==> config.mk <==
export PLATFORM = ihp-sg13g2
export DESIGN_NAME = alu_cmd_driver
export DESIGN_NICKNAME = d
export VERILOG_FILES = /design/src/rtl/alu_cmd_driver.sv
export SDC_FILE = /design/constraint.sdc
export NUM_CORES = 1
export LEC_CHECK = 0
export ABC_AREA = 1
export ABC_CLOCK_PERIOD_IN_PS = 1000
export BUFFER_PORTS_ARGS = -buffer_cell sg13g2_buf_2
export CAP_MARGIN = 20
export CORE_ASPECT_RATIO = 0.9
export CORE_MARGIN = 20
export CORE_UTILIZATION = 40
export DETAILED_ROUTE_END_ITERATION = 16
export PLACE_DENSITY = 0.65
export SLEW_MARGIN = 10
export SYNTH_ARGS = -nofsm -noshare
export SYNTH_HDL_FRONTEND = slang
export SYNTH_SLANG_ARGS = --single-unit
export TNS_END_PERCENT = 100
==> constraint.sdc <==
create_clock -name clk -period 1 [get_ports clk]
set_input_delay 0.2 -clock clk [delete_from_list [all_inputs] [get_ports clk]]
set_output_delay 0.2 -clock clk [all_outputs]
set_load 0.03 [all_outputs]
==> src/rtl/alu_cmd_driver.sv <==
// Command-driven initiator for a simple execute/done ALU: fetches operands from a
// 4-entry register file, strobes execute, waits for done with timeout, returns a response.
module alu_cmd_driver #(
    parameter int unsigned WIDTH   = 8,
    parameter int unsigned TIMEOUT = 16
) (
    input  logic             clk,
    input  logic             rst_n,
    input  logic             cmd_valid,
    output logic             cmd_ready,
    input  logic [3:0]       cmd_opcode,
    input  logic [1:0]       cmd_src_a,
    input  logic [1:0]       cmd_src_b,
    input  logic [1:0]       cmd_dst,
    input  logic             cmd_wb,
    input  logic             reg_wr_en,
    input  logic [1:0]       reg_wr_addr,
    input  logic [WIDTH-1:0] reg_wr_data,
    input  logic [1:0]       reg_rd_addr,
    output logic [WIDTH-1:0] reg_rd_data,
    output logic [WIDTH-1:0] alu_a,
    output logic [WIDTH-1:0] alu_b,
    output logic [3:0]       alu_opcode,
    output logic             alu_execute,
    input  logic [WIDTH-1:0] alu_result,
    input  logic [3:0]       alu_flags,
    input  logic             alu_done,
    output logic             rsp_valid,
    input  logic             rsp_ready,
    output logic [WIDTH-1:0] rsp_result,
    output logic [3:0]       rsp_flags,
    output logic             rsp_timeout,
    output logic             busy
);

    localparam int unsigned      CNT_W    = $clog2(TIMEOUT);
    localparam logic [CNT_W-1:0] CNT_LAST = CNT_W'(TIMEOUT - 1);
    localparam logic [3:0]       OP_CMP   = 4'b1000;

    typedef enum logic [1:0] {
        S_IDLE,
        S_ISSUE,
        S_WAIT,
        S_RESP
    } state_t;

    state_t           state;
    state_t           state_nxt;
    logic [CNT_W-1:0] wait_cnt;
    logic [1:0]       dst_q;
    logic             wb_q;
    logic [WIDTH-1:0] regs [4];

    logic cmd_fire;
    logic done_hit;
    logic timeout_hit;
    logic wb_fire;

    assign cmd_ready   = (state == S_IDLE);
    assign rsp_valid   = (state == S_RESP);
    assign busy        = (state != S_IDLE);
    assign reg_rd_data = regs[reg_rd_addr];

    assign cmd_fire    = cmd_valid && (state == S_IDLE);
    assign done_hit    = (state == S_WAIT) && alu_done;
    assign timeout_hit = (state == S_WAIT) && !alu_done && (wait_cnt == CNT_LAST);
    assign wb_fire     = done_hit && wb_q && (alu_opcode != OP_CMP);

    // State register
    always_ff @(posedge clk or negedge rst_n) begin
        if (!rst_n) begin
            state <= S_IDLE;
        end else begin
            state <= state_nxt;
        end
    end

    // Next-state logic
    always_comb begin
        state_nxt = state;
        case (state)
            S_IDLE:  if (cmd_valid) state_nxt = S_ISSUE;
            S_ISSUE: state_nxt = S_WAIT;
            S_WAIT:  if (alu_done || (wait_cnt == CNT_LAST)) state_nxt = S_RESP;
            S_RESP:  if (rsp_ready) state_nxt = S_IDLE;
            default: state_nxt = S_IDLE;
        endcase
    end

    // ALU drive, wait counter and response capture
    always_ff @(posedge clk or negedge rst_n) begin
        if (!rst_n) begin
            alu_a       <= '0;
            alu_b       <= '0;
            alu_opcode  <= '0;
            alu_execute <= 1'b0;
            dst_q       <= '0;
            wb_q        <= 1'b0;
            wait_cnt    <= '0;
            rsp_result  <= '0;
            rsp_flags   <= '0;
            rsp_timeout <= 1'b0;
        end else begin
            // Strobe is high exactly during the ISSUE cycle
            alu_execute <= cmd_fire;
            if (cmd_fire) begin
                alu_a      <= regs[cmd_src_a];
                alu_b      <= regs[cmd_src_b];
                alu_opcode <= cmd_opcode;
                dst_q      <= cmd_dst;
                wb_q       <= cmd_wb;
            end
            if (state == S_ISSUE) begin
                wait_cnt <= '0;
            end else if ((state == S_WAIT) && !alu_done) begin
                wait_cnt <= wait_cnt + CNT_W'(1);
            end
            if (done_hit) begin
                rsp_result  <= alu_result;
                rsp_flags   <= alu_flags;
                rsp_timeout <= 1'b0;
            end else if (timeout_hit) begin
                rsp_result  <= '0;
                rsp_flags   <= '0;
                rsp_timeout <= 1'b1;
            end
        end
    end

    // Register file: writeback takes priority over a host write to the same entry
    always_ff @(posedge clk or negedge rst_n) begin
        if (!rst_n) begin
            for (int i = 0; i < 4; i++) begin
                regs[i] <= '0;
            end
        end else begin
            for (int i = 0; i < 4; i++) begin
                if (wb_fire && (dst_q == 2'(i))) begin
                    regs[i] <= alu_result;
                end else if (reg_wr_en && (reg_wr_addr == 2'(i))) begin
                    regs[i] <= reg_wr_data;
                end
            end
        end
    end

endmodule

# Yosys cells after proc, flatten, opt, wreduce, memory -nomap -nowiden
# Index checks and enable logic that the tools add are counted.
# word_totals
regBits	75
latch_bits	0
mem_bits_rw	0
romBits	0
word_cells	92
n_memories	0
# op_classes
add_sub_neg	1
multipliers	0
div_mod_pow	0
n_lt_le_gt_ge	3
n_eq_ne	14
shift	0
n_mux	29
n_bitwise	3
reduce_logical	27
# op_table
operator	n
$mux W8	16
$bmux W8 S2	3
$mux W4	4
$logic_and A1 B1 Y1	14
$reduce_bool A2 Y1	7
$eq A2 B2 Y1 const B	6
$ge A3 B3 Y1 const B	3
$not A2 Y3	3
$pmux W2 S4	1
$eq A2 B1 Y1 const B	3
$logic_not A2 Y1	3
$mux W2	3
$add A4 B1 Y4 const B	1
$eq A4 B4 Y1 const B	1
$ne A2 B1 Y1 const B	2
$ne A4 B4 Y1 const B	1
$reduce_and A3 Y1	1
$mux W1	2
$ne A2 B2 Y1 const B	1
$logic_not A1 Y1	1
$logic_or A1 B1 Y1	1

# Depth between registers and ports, before layout
# Gate-level depths: netlist of run 1.
# logic_depth
ltp_word	6
ltp_mapped	9

# Least setup slack after synthesis of run 1
# No wires, ideal clock.
# synth_path
path_kind	register to register
from	register state[1]
to	register alu_opcode[1]
setup_ps	123
t_arrival_ps	1133
path_slack_ps	-256
path_stages_with_launch	7
n_path_buf	2
synth_period_minus_slack_ps	1256
path_cell_list	dfrbpq_1 buf_8 nor2_1 inv_2 nor2_2 buf_2 mux2_1
# synth_between
elab_chain_len	2
# synth_lines
item	line_no	text
start: declaration	47	state_t state;
start signal: assignment	74	state <= state_nxt;
$logic_not A2 Y1	n/a	
named net cmd_ready	10	output logic cmd_ready,
$logic_and A1 B1 Y1	64	assign cmd_fire = cmd_valid && (state == S_IDLE);
named net cmd_fire	54	logic cmd_fire;
end signal: assignment	109	alu_opcode <= cmd_opcode;
end: declaration	23	output logic [3:0] alu_opcode,
# The timed path passes the listed nets, and every way through them passes these cells.
# A chain may end at the register's enable or synchronous reset.

# Worst setup path in the final report of run 1
# layout_path
from	register state[1]
to	register regs[25] (netlist name)
# layout_between
elab_chain_len	6
elab_cells_between_ends	7
# layout_lines
item	line_no	text
$eq A2 B2 Y1 (*)	65	assign done_hit = (state == S_WAIT) && alu_done;
$logic_and A1 B1 Y1 (*)	65	
$logic_and A1 B1 Y1 (*) (2 in series)	67	assign wb_fire = done_hit && wb_q && (alu_opcode != OP_CMP);
$logic_and A1 B1 Y1 (*)	138	if (wb_fire && (dst_q == 2'(i))) begin
$mux W8 or $reduce_bool A2 Y1 (tied branches)	n/a	
end signal: indexed assignment	139	regs[i] <= alu_result;
end signal: indexed assignment	141	regs[i] <= reg_wr_data;
end: declaration	52	logic [WIDTH-1:0] regs [4];
# Mark *: on every way between the ends. The rest lies on a longest branch, timed or not.

==> results.json, run 1 <==
{
  "status": "complete, but fails checks",
  "violations": "fanout limit, setup timing",
  "slowest_stage": "dfrbpq_2",
  "insertion_delay_ps": 300,
  "syn_area_per_cell_um2": 13.9,
  "ys_types": 23,
  "crit_path_max_fanout": 8,
  "syn_inst": 571,
  "htreeDepth": 4,
  "drv_fanout": 1,
  "crit_path_end_kind": "flip-flop",
  "drtIter0Drc": 322,
  "via_count": 4840,
  "maxCapViolations": 0,
  "cts_tree": "done",
  "layout_worst_path_cycle_share_pct": 109,
  "antenna_cells": 0,
  "clkTransAtPathRegs_ps": 30,
  "switching_share_pct": 29.9,
  "antenna_found_initial": 0,
  "r2r_start": "state[1]$_DFFE_PN0P_",
  "place.gp.congestion": 0.543,
  "arrival_ps": 1260,
  "p_leak_nw": 588,
  "pwr-share-seq_pct": 44.1,
  "cts_num_sinks": 75,
  "syn_nets": 612,
  "wl_mm": 21.4,
  "dp_cells": 722,
  "finalMaxSlewViolations": 0,
  "rrSetupSlack_ps": -90,
  "port_buffers": 85,
  "worst_slew_pin_slew_ps": 245,
  "p_int_mw": 10.5,
  "gr-total-overflow": 0,
  "holdCritPathClass": "primary input to flip-flop",
  "tap_cells": 0,
  "crit_top_cell": "nand2_2",
  "ios": 86,
  "slowest_delay_ps": 220,
  "synth_compound_area_share_pct": 17.4,
  "crit_path_start": "state[1]$_DFFE_PN0P_",
  "start_kind": "flip-flop",
  "grt_pass1_vias": 4723,
  "worst_slack_ps": -88.4,
  "drc_errors": 0,
  "fmax_mhz": 919,
  "timing.final.crit_period_ps": 1090,
  "finClkSkew_ps": 7.38,
  "ir_worst_vdd_v": 0.0420,
  "rows": 34,
  "postRouteAntennaNets": 0,
  "cts-root-buf": "buf_8",
  "setup_viol": 38,
  "hold_viol": 0,
  "synthSimpleGateAreaFrac_pct": 27.6,
  "p_switching_mw": 4.50,
  "layout.nets": 823,
  "yosysWarnings": 1,
  "drt_first_pass_iters": 5,
  "die-area_mm2": 0.0326,
  "rsz0062_at_grt": "true",
  "wl_per_cell_um": 27.0,
  "die_h_um": 173,
  "slew_headroom_pct": 90.2,
  "cts_made_buffers": 17,
  "dp_hpwl_mm": 16.1,
  "path_cells": "nand3_1 -> nor2b_2 -> nand4_1 -> buf_4 -> buf_8 -> nand2_2 -> nand2_2 -> nand2_2",
  "synthMuxAreaShare_pct": 0.688,
  "die_x_um": 188,
  "hold_start": "cmd_opcode[2]",
  "p_per_area_mw_per_mm2": 1370,
  "yosys.area_share.xor_xnor_pct": 0,
  "combPwrFrac_pct": 32.0,
  "grt_pass1_wl_mm": 32.7,
  "synth_comb_area_leader": "simple AND/OR/NAND/NOR gates",
  "drive_gt1_share_pct": 35.1,
  "syn_to_final_growth_pct": 39.1,
  "grt_util_all_layers_pct": 8.82,
  "synthesis.area_mm2": 0.00791,
  "synth-seq-cells": 75,
  "ys_seq_area_share_pct": 46.4,
  "worstPathRequired_ps": 1170,
  "cts.path.max_buffers": 2,
  "fin_setup_tns_ps": -1850,
  "core_area_mm2": 0.0190,
  "fin_cells": 795,
  "initial_utilization_pct": 41.6,
  "grt_max_degree": 17,
  "viasPerCell": 6.09,
  "p_clk_share_pct": 23.9,
  "criticalPathCategory": "flip-flop to flip-flop"
}
-- registers in the layout, summed over array words and instances, names as in the netlist, 2 cells and up --
name,flops
alu_opcode,4
rsp_flags,4
regs,32
wait_cnt,4
state,2
rsp_result,8
alu_a,8
dst_q,2
alu_b,8
-- worst max-delay path, delay by kind of cell (launching register included) --
family                 cells  cell delay (ps)
and+or+nand+nor            6              520
buffers and inverters      2              240
DFF                        1              220
-- metrics by stage --
step           total power, mW  util, %  hold slack [ps]  setup slack (ps)  cell area [um^2]
2_1_floorplan             8.96        -              285             -48.4              8020
3_3_place_gp              10.5     49.6              279             -85.7              9420
3_5_place_dp              10.6     49.6              283             -90.6              9430
4_1_cts                   14.9     56.5             60.0             -71.2             10700
5_1_grt                   15.7     57.9             62.1              -169             11000
6_report                  15.0     57.9             72.2             -88.4             11000
-- Yosys cell counts --
| cell type | number | area (um^2) |
|---|---|---|
| nand3_1 | 67 | 608 |
| o21ai_1 | 52 | 472 |
| inv_4 | 1 | 10.9 |
| nand2b_1 | 1 | 9.07 |
| inv_2 | 3 | 21.8 |
| nand4_1 | 4 | 43.5 |
| nor2_1 | 11 | 79.8 |
| buf_8 | 3 | 70.8 |
| dfrbpq_1 | 75 | 3670 |
| nor2b_2 | 1 | 12.7 |
| inv_1 | 52 | 283 |
| nor3_1 | 3 | 27.2 |
| buf_1 | 8 | 58.1 |
| mux2_1 | 3 | 54.4 |
| nor2b_1 | 2 | 18.1 |
| nand2_1 | 146 | 1060 |
| buf_2 | 20 | 181 |
| nor2_2 | 2 | 21.8 |
| nor3_2 | 4 | 65.3 |
| a21oi_1 | 66 | 599 |
| a22oi_1 | 8 | 86.8 |
| a21o_1 | 17 | 216 |
| nand2_2 | 22 | 240 |
-- final timing paths --
check	end	cells after the start
max	regs[25]$_DFFE_PN0P_	8
min	alu_opcode[2]$_DFFE_PN0P_	3
max reg2reg	regs[25]$_DFFE_PN0P_	8
min reg2reg	rsp_flags[1]$_DFFE_PN0P_	2
max in group asynchronous	alu_b[3]$_DFFE_PN0P_	4
min in group asynchronous	regs[28]$_DFFE_PN0P_	1
-- kinds of logic (layout without fill, tap and decap cells) --
kind of cell	after synthesis	in the layout
AND/OR/NAND/NOR	263	263
AO/OA/AOI/OAI	143	143
flip-flops	75	75
buffers and inverters	87	311
multiplexers	3	3
-- power groups by stage --
stage / Clock, mW / Combinational [mW] / Sequential, mW
after floorplan: 0 / 2.02 / 6.95
after global routing: 3.77 / 5.24 / 6.73
final: 3.59 / 4.82 / 6.63
after CTS: 3.64 / 4.64 / 6.61
after global placement: 0 / 3.79 / 6.68
after detailed placement: 0 / 3.90 / 6.73
-- cell type report --
type | instances | area, um^2
clock buffer | 27 | 822
clock inverter | 5 | 27.2
inverter | 56 | 328
timing repair buffer | 223 | 2240
multi-input combinational | 409 | 3850
sequential | 75 | 3740
fill | 1022 | 7990
-- repair_timing --
action / 4_1_cts / 5_1_grt
endpoints found under the hold margin: 0 / 0
setup buffers: 34 / 11
hold buffers: 0 / 0
pin swaps: 10 / 15
endpoints found under the setup margin: 59 / 75
gates resized for setup: 66 / 43
-- per-layer routing --
layer / GRT usage [%] / wire length, um / up-vias
Metal3: 14.2 / 9580 / 227
Metal4: 0.599 / 1350 / 10
Metal2: 21.4 / 10400 / 2200
Metal5: 0 / 93 / -
Metal1: - / - / 2403
-- cells in the final DEF, fill, tap and decap left out --
| cell type | n |
|---|---|
| a21o_1 | 17 |
| a21oi_1 | 42 |
| a21oi_2 | 24 |
| a22oi_1 | 8 |
| buf_1 | 99 |
| buf_16 | 16 |
| buf_2 | 102 |
| buf_4 | 10 |
| buf_8 | 23 |
| dfrbpq_1 | 37 |
| dfrbpq_2 | 38 |
| inv_1 | 54 |
| inv_2 | 4 |
| inv_4 | 3 |
| mux2_1 | 3 |
| nand2_1 | 119 |
| nand2_2 | 49 |
| nand2b_2 | 1 |
| nand3_1 | 67 |
| nand4_1 | 4 |
| nor2_1 | 10 |
| nor2_2 | 3 |
| nor2b_1 | 1 |
| nor2b_2 | 2 |
| nor3_1 | 3 |
| nor3_2 | 4 |
| o21ai_1 | 52 |
(Power assumes the default switching activity.)
==> run 2: changes to the inputs <==
--- a/config.mk
+++ b/config.mk
@@ -5,15 +5,13 @@
 export SDC_FILE = /design/constraint.sdc
 export NUM_CORES = 1
 export LEC_CHECK = 0
-export ABC_AREA = 1
 export ABC_CLOCK_PERIOD_IN_PS = 1000
 export BUFFER_PORTS_ARGS = -buffer_cell sg13g2_buf_2
 export CAP_MARGIN = 20
 export CORE_ASPECT_RATIO = 0.9
-export CORE_MARGIN = 20
 export CORE_UTILIZATION = 40
 export DETAILED_ROUTE_END_ITERATION = 16
-export PLACE_DENSITY = 0.65
+export PLACE_DENSITY = 0.66
 export SLEW_MARGIN = 10
 export SYNTH_ARGS = -nofsm -noshare
 export SYNTH_HDL_FRONTEND = slang
==> run 2 against run 1 <==
  * The flow still finishes with violations (fanout limit, setup timing)
  * Global-route usage shrank 1.2 points
  * Final area is 9.1% lower
  * Worst setup slack improved by 61 ps
  * Clock skew increased by 11 ps
  * Clock power about the same
==> results.json, run 2 <==
{
  "hold_viol": 0,
  "drive_gt1_share_pct": 37.3,
  "synth_flop_cell": "dfrbpq_1",
  "wl_mm": 16.1,
  "multi_input_area_mm2": 0.00333,
  "synth.most_common_cell": "mux2_1",
  "synth-seq-cells": 75,
  "layout_worst_path_cycle_share_pct": 103,
  "finClkSkew_ps": 18.0,
  "ys_top_cells_by_count": "mux2_1, dfrbpq_1, nand2_1",
  "postRouteAntennaNets": 0,
  "antenna_cells": 0,
  "wl_metal3_mm": 6.91,
  "gr-total-overflow": 0,
  "ios": 86,
  "p_switching_mw": 3.96,
  "grt_pass1_vias": 3166,
  "crit_path_max_fanout": 4,
  "htreeDepth": 4,
  "initial_utilization_pct": 41.1,
  "rows": 33,
  "holdWs_ps": 55.1,
  "die_h_um": 163,
  "insertion_delay_ps": 300,
  "core_area_mm2": 0.0177,
  "slowest_delay_ps": 230,
  "synth_area_leaders": "dfrbpq_1, mux2_1, mux4_1",
  "holdCritPathClass": "primary input to flip-flop",
  "slew_headroom_pct": 90.8,
  "final_common_cell": "mux2_1",
  "die-area_mm2": 0.0288,
  "syn_to_final_growth_pct": 37.8,
  "synthesis.area_mm2": 0.00727,
  "ir_worst_vdd_v": 0.0137,
  "crit_path_end_kind": "primary output",
  "combPwrFrac_pct": 33.0,
  "crit_buf_inv": 1,
  "slowest_stage": "mux4_1",
  "via_count": 2882,
  "place.gp.congestion": 0.513,
  "die_x_um": 177,
  "regArea_mm2": 0.00374,
  "maxCapViolations": 0,
  "viasPerCell": 5.88,
  "yosysWarnings": 1,
  "arrival_ps": 830,
  "synth.largest_area_cell": "dfrbpq_1",
  "grt_max_degree": 17,
  "antenna_found_initial": 0,
  "setup_viol": 5,
  "cts_tree": "done",
  "criticalPathCategory": "flip-flop to primary output",
  "p_clk_share_pct": 23.2,
  "p_per_area_mw_per_mm2": 1540,
  "start_kind": "flip-flop",
  "fin_setup_tns_ps": -67.8,
  "status": "complete, but fails checks",
  "worst_slack_ps": -27.6,
  "dp_cells": 419,
  "syn_nets": 347,
  "rsz0062_at_grt": "true",
  "wl_per_cell_um": 32.8,
  "grt_pass1_wl_mm": 23.8,
  "port_buffers": 85,
  "finalMaxSlewViolations": 0,
  "cts_made_buffers": 17,
  "dp_hpwl_mm": 11.5,
  "drv_fanout": 1,
  "ys_seq_area_share_pct": 50.6,
  "p_leak_nw": 570,
  "tap_cells": 0,
  "largest_reg_flops": 32,
  "p_int_mw": 11.4,
  "clkTransAtPathRegs_ps": 30,
  "drtIter0Drc": 158,
  "fillers": 908,
  "fmax_mhz": 973,
  "fin_cells": 490,
  "metal2_length_mm": 9.05,
  "ys_types": 26,
  "cts_num_sinks": 75,
  "grt_util_all_layers_pct": 7.64,
  "timing.final.crit_period_ps": 1030,
  "path_delay_family": "multiplexers",
  "layout.nets": 518,
  "worstPathRequired_ps": 800,
  "fin_util_pct": 56.7,
  "dp_slack_ps": -37.0,
  "drc_errors": 0,
  "syn_area_per_cell_um2": 23.7,
  "drt_first_pass_iters": 4,
  "synth_top_area_share_pct": 50.6,
  "regMostFlops": "regs",
  "worst_slew_pin_slew_ps": 230,
  "pwr-share-seq_pct": 43.8,
  "metal4_length_um": 120,
  "cts-root-buf": "buf_8",
  "layout_common_cells": "mux2_1, buf_2, buf_1, dfrbpq_2, dfrbpq_1",
  "syn_inst": 306,
  "path_cells": "mux4_1 -> buf_4",
  "cts.path.max_buffers": 2,
  "switching_share_pct": 25.7,
  "violations": "fanout limit, setup timing"
}
-- run 2: layer usage --
layer   global-route usage, %  part of all wire (%)  vias to the layer above
Metal5                      0                     0                        -
Metal4                 0.0947                  0.75                        0
Metal3                   11.5                    43                       21
Metal2                   19.9                    56                     1299
Metal1                      -                     -                     1562
-- run 2: layout make-up --
cell class	count	share of cell area, %
sequential	75	37.4
timing repair buffer	175	20.4
clock buffer	27	8.21
inverter	8	0.435
clock inverter	5	0.272
multi-input combinational	200	33.3
-- run 2: power by group through the flow --
stage / Combinational, mW / Sequential (mW) / Clock (mW)
floorplan: 2.37 / 7.12 / 0
global placement: 4.12 / 6.72 / 0
detailed placement: 4.21 / 6.77 / 0
CTS: 4.90 / 6.73 / 3.62
global route: 5.44 / 6.89 / 3.77
finish: 5.08 / 6.75 / 3.57
-- run 2: cells by family (layout without fill, tap and decap cells) --
logic type / Yosys count / count (layout) / synth area share (%)
buffers and inverters: 31 / 215 / 3.70
AOI/OAI and AO/OA: 24 / 24 / 3.05
and+or+nand+nor: 65 / 65 / 8.39
DFF: 75 / 75 / 50.6
muxes: 111 / 111 / 34.3
-- run 2: through the flow --
| stage | cell area [um^2] | power (mW) |
|---|---|---|
| final | 10000 | 15.4 |
| after global routing | 10000 | 16.1 |
| after CTS | 9790 | 15.3 |
| after detailed placement | 8550 | 11.0 |
| after global placement | 8550 | 10.8 |
| after floorplan | 7290 | 9.49 |
-- run 2: worst register-to-register path: stages, from the launching register on --
cell,delay (ps)
dfrbpq_2,200
nor2b_2,120
nand2_2,100
or4_1,210
buf_8,110
mux2_1,140
-- run 2: timing repair --
| action | CTS | global route |
|---|---|---|
| hold buffers | 0 | 0 |
| setup buffers | 23 | 17 |
| pin swaps | 1 | 4 |
| resized for setup | 58 | 19 |
| setup endpoints to repair | 24 | 74 |
-- run 2: worst paths after layout --
check                                               start                        end  slack [ps]  cells after the start
worst max-delay path                  regs[5]$_DFFE_PN0P_             reg_rd_data[5]         -30                      2
worst min-delay path                            rsp_ready       state[1]$_DFFE_PN0P_          60                      2
min in group asynchronous                           rst_n       regs[31]$_DFFE_PN0P_         220                      2
max in group asynchronous                           rst_n       regs[25]$_DFFE_PN0P_         470                      3
worst max register to register       state[1]$_DFFE_PN0P_       regs[26]$_DFFE_PN0P_           0                      5
worst min register to register  rsp_result[3]$_DFFE_PN0P_  rsp_result[3]$_DFFE_PN0P_         290                      2
==> run 3: changes to the inputs <==
--- a/config.mk
+++ b/config.mk
@@ -8,10 +8,12 @@
 export ABC_CLOCK_PERIOD_IN_PS = 1000
 export BUFFER_PORTS_ARGS = -buffer_cell sg13g2_buf_2
 export CAP_MARGIN = 20
+export CELL_PAD_IN_SITES_DETAIL_PLACEMENT = 0
+export CELL_PAD_IN_SITES_GLOBAL_PLACEMENT = 1
 export CORE_ASPECT_RATIO = 0.9
 export CORE_UTILIZATION = 40
 export DETAILED_ROUTE_END_ITERATION = 16
-export PLACE_DENSITY = 0.66
+export PLACE_DENSITY = 0.76
 export SLEW_MARGIN = 10
 export SYNTH_ARGS = -nofsm -noshare
 export SYNTH_HDL_FRONTEND = slang
==> run 3 against run 2 <==
  * The flow still finishes with violations (fanout limit, setup timing)
  * Critical path type unchanged
  * Critical endpoint is now busy
  * Final cell count rose by 2.9%
  * Count of clock-buffer cells in the layout stayed put
  * Worst setup slack got worse by 47 ps
  * Via count up 6.3%
  * Worst hold slack got worse by 8.5 ps
  * Global-route usage shrank 0.20 points
  * Largest cell class unchanged
  * Clock skew is 8.4 ps lower
  * Sequential cell count stayed put
  * Core utilization increased by 0.17 points
==> results.json, run 3 (same netlist as run 2, synthesis figures left out) <==
{
  "die-area_mm2": 0.0288,
  "wl_per_cell_um": 32.1,
  "layout.nets": 532,
  "antenna_cells": 0,
  "fmax_mhz": 930,
  "finClkSkew_ps": 9.59,
  "dp_hpwl_mm": 11.4,
  "violations": "fanout limit, setup timing",
  "timing.final.crit_period_ps": 1070,
  "worst_slew_pin_slew_ps": 220,
  "arrival_ps": 870,
  "cts_num_sinks": 75,
  "metal4_length_um": 464,
  "htreeDepth": 4,
  "drt_first_pass_iters": 4,
  "grtUsagemetal2_pct": 18.9,
  "viasPerCell": 6.08,
  "drv_fanout": 1,
  "rsz0062_at_grt": "true",
  "finalPower_mw": 15.5,
  "switching_share_pct": 26.0,
  "grt_pass1_vias": 3226,
  "finalMaxSlewViolations": 0,
  "multi_input_area_mm2": 0.00333,
  "final_common_cell": "buf_2",
  "slowest_delay_ps": 180,
  "ios": 86,
  "layout_common_cells": "buf_2, mux2_1, buf_1, dfrbpq_1, dfrbpq_2",
  "syn_to_final_growth_pct": 38.2,
  "die_x_um": 177,
  "crit_path_end_kind": "primary output",
  "cts_tree": "done",
  "grt_util_all_layers_pct": 7.44,
  "grt_use_metal3_pct": 11.6,
  "p_switching_mw": 4.02,
  "start_kind": "flip-flop",
  "insertion_delay_ps": 300,
  "cts-root-buf": "buf_8",
  "initial_utilization_pct": 41.1,
  "wl_mm": 16.2,
  "setup_viol": 38,
  "cts.path.max_buffers": 2,
  "regMostFlops": "regs",
  "placed_area_mm2": 0.00853,
  "regArea_mm2": 0.00374,
  "place.gp.congestion": 0.491,
  "pwr-share-seq_pct": 43.6,
  "crit_buf_inv": 3,
  "die_h_um": 163,
  "tap_cells": 0,
  "layout_worst_path_cycle_share_pct": 107,
  "drc_errors": 0,
  "ctsHoldBuffers": 0,
  "postLayoutCellArea_mm2": 0.0100,
  "postRouteAntennaNets": 0,
  "criticalPathCategory": "flip-flop to primary output",
  "drtIter0Drc": 150,
  "rows": 33,
  "metal2_length_mm": 8.59,
  "grt_util_metal4_pct": 0,
  "crit_path_max_fanout": 4,
  "p_per_area_mw_per_mm2": 1540,
  "dp_cells": 427,
  "fin_cells": 504,
  "core_area_mm2": 0.0177,
  "worstPathRequired_ps": 800,
  "maxCapViolations": 0,
  "p_clk_share_pct": 23.1,
  "via_count": 3065,
  "drive_gt1_share_pct": 37.1,
  "p_leak_nw": 568,
  "fillers": 911,
  "fin_setup_tns_ps": -1140,
  "worst_slack_ps": -74.7,
  "clkTransAtPathRegs_ps": 30,
  "hold_viol": 0,
  "path_cells": "buf_2 -> nor2_2 -> inv_2 -> buf_4",
  "status": "complete, but fails checks",
  "p_int_mw": 11.4,
  "antenna_found_initial": 0,
  "port_buffers": 85,
  "largest_reg_flops": 32,
  "wl_metal3_mm": 7.12,
  "slew_headroom_pct": 91.2,
  "path_delay_family": "buffers and inverters",
  "cts_made_buffers": 17,
  "grt_pass1_wl_mm": 23.6,
  "ir_worst_vdd_v": 0.0278,
  "grt_max_degree": 17,
  "combPwrFrac_pct": 33.4,
  "holdCritPathClass": "primary input to flip-flop",
  "busiest_layer": "Metal2",
  "slowest_stage": "dfrbpq_1",
  "gr-total-overflow": 0,
  "holdWs_ps": 46.6
}
[run 3: cell types whose count changed in the layout (fill, tap and decap cells not counted), sizes merged]
cell  previous run  this run
buf            202       216
[run 3: metrics by stage]
step | utilization [%] | worst slack [ps]
2_1_floorplan | - | 4.07
3_3_place_gp | 48.2 | -244
3_5_place_dp | 48.3 | -267
4_1_cts | 55.4 | -41.6
5_1_grt | 56.9 | -140
6_report | 56.9 | -74.7
[run 3: path summary, 6_finish.rpt]
path,cells past startpoint,to,start,slack (ps)
min in group asynchronous,2,regs[28]$_DFFE_PN0P_,rst_n,240
min reg2reg,2,rsp_result[5]$_DFFE_PN0P_,rsp_result[5]$_DFFE_PN0P_,290
max,4,busy,state[1]$_DFFE_PN0P_,-70
min,2,state[1]$_DFFE_PN0P_,rsp_ready,50
max in group asynchronous,4,alu_b[7]$_DFFE_PN0P_,rst_n,310
max reg2reg,6,regs[9]$_DFFE_PN0P_,state[1]$_DFFE_PN0P_,-70
[run 3: metal layers]
metal / share of wire [%] / vias to the layer above
Metal5: 0 / -
Metal1: - / 1592
Metal2: 53 / 1426
Metal3: 44 / 47
Metal4: 2.9 / 0
[run 3: cell type report]
class | instances | share of cell area [%]
clock inverter | 5 | 0.271
timing repair buffer | 189 | 20.6
inverter | 8 | 0.470
sequential | 75 | 37.3
clock buffer | 27 | 8.18
multi-input combinational | 200 | 33.2
[run 3: power groups by stage]
stage	logic (mW)	clock network [mW]	registers, mW
global placement	4.20	0	6.68
finish	5.16	3.57	6.74
floorplan	2.37	0	7.12
CTS	4.82	3.61	6.75
global route	5.52	3.74	6.85
detailed placement	4.26	0	6.76
[run 3: timing repair]
| item | in CTS | in global routing |
|---|---|---|
| endpoints found under the setup margin | 56 | 64 |
| pin swaps | 7 | 7 |
| setup buffers | 25 | 21 |
| gates resized for setup | 57 | 21 |
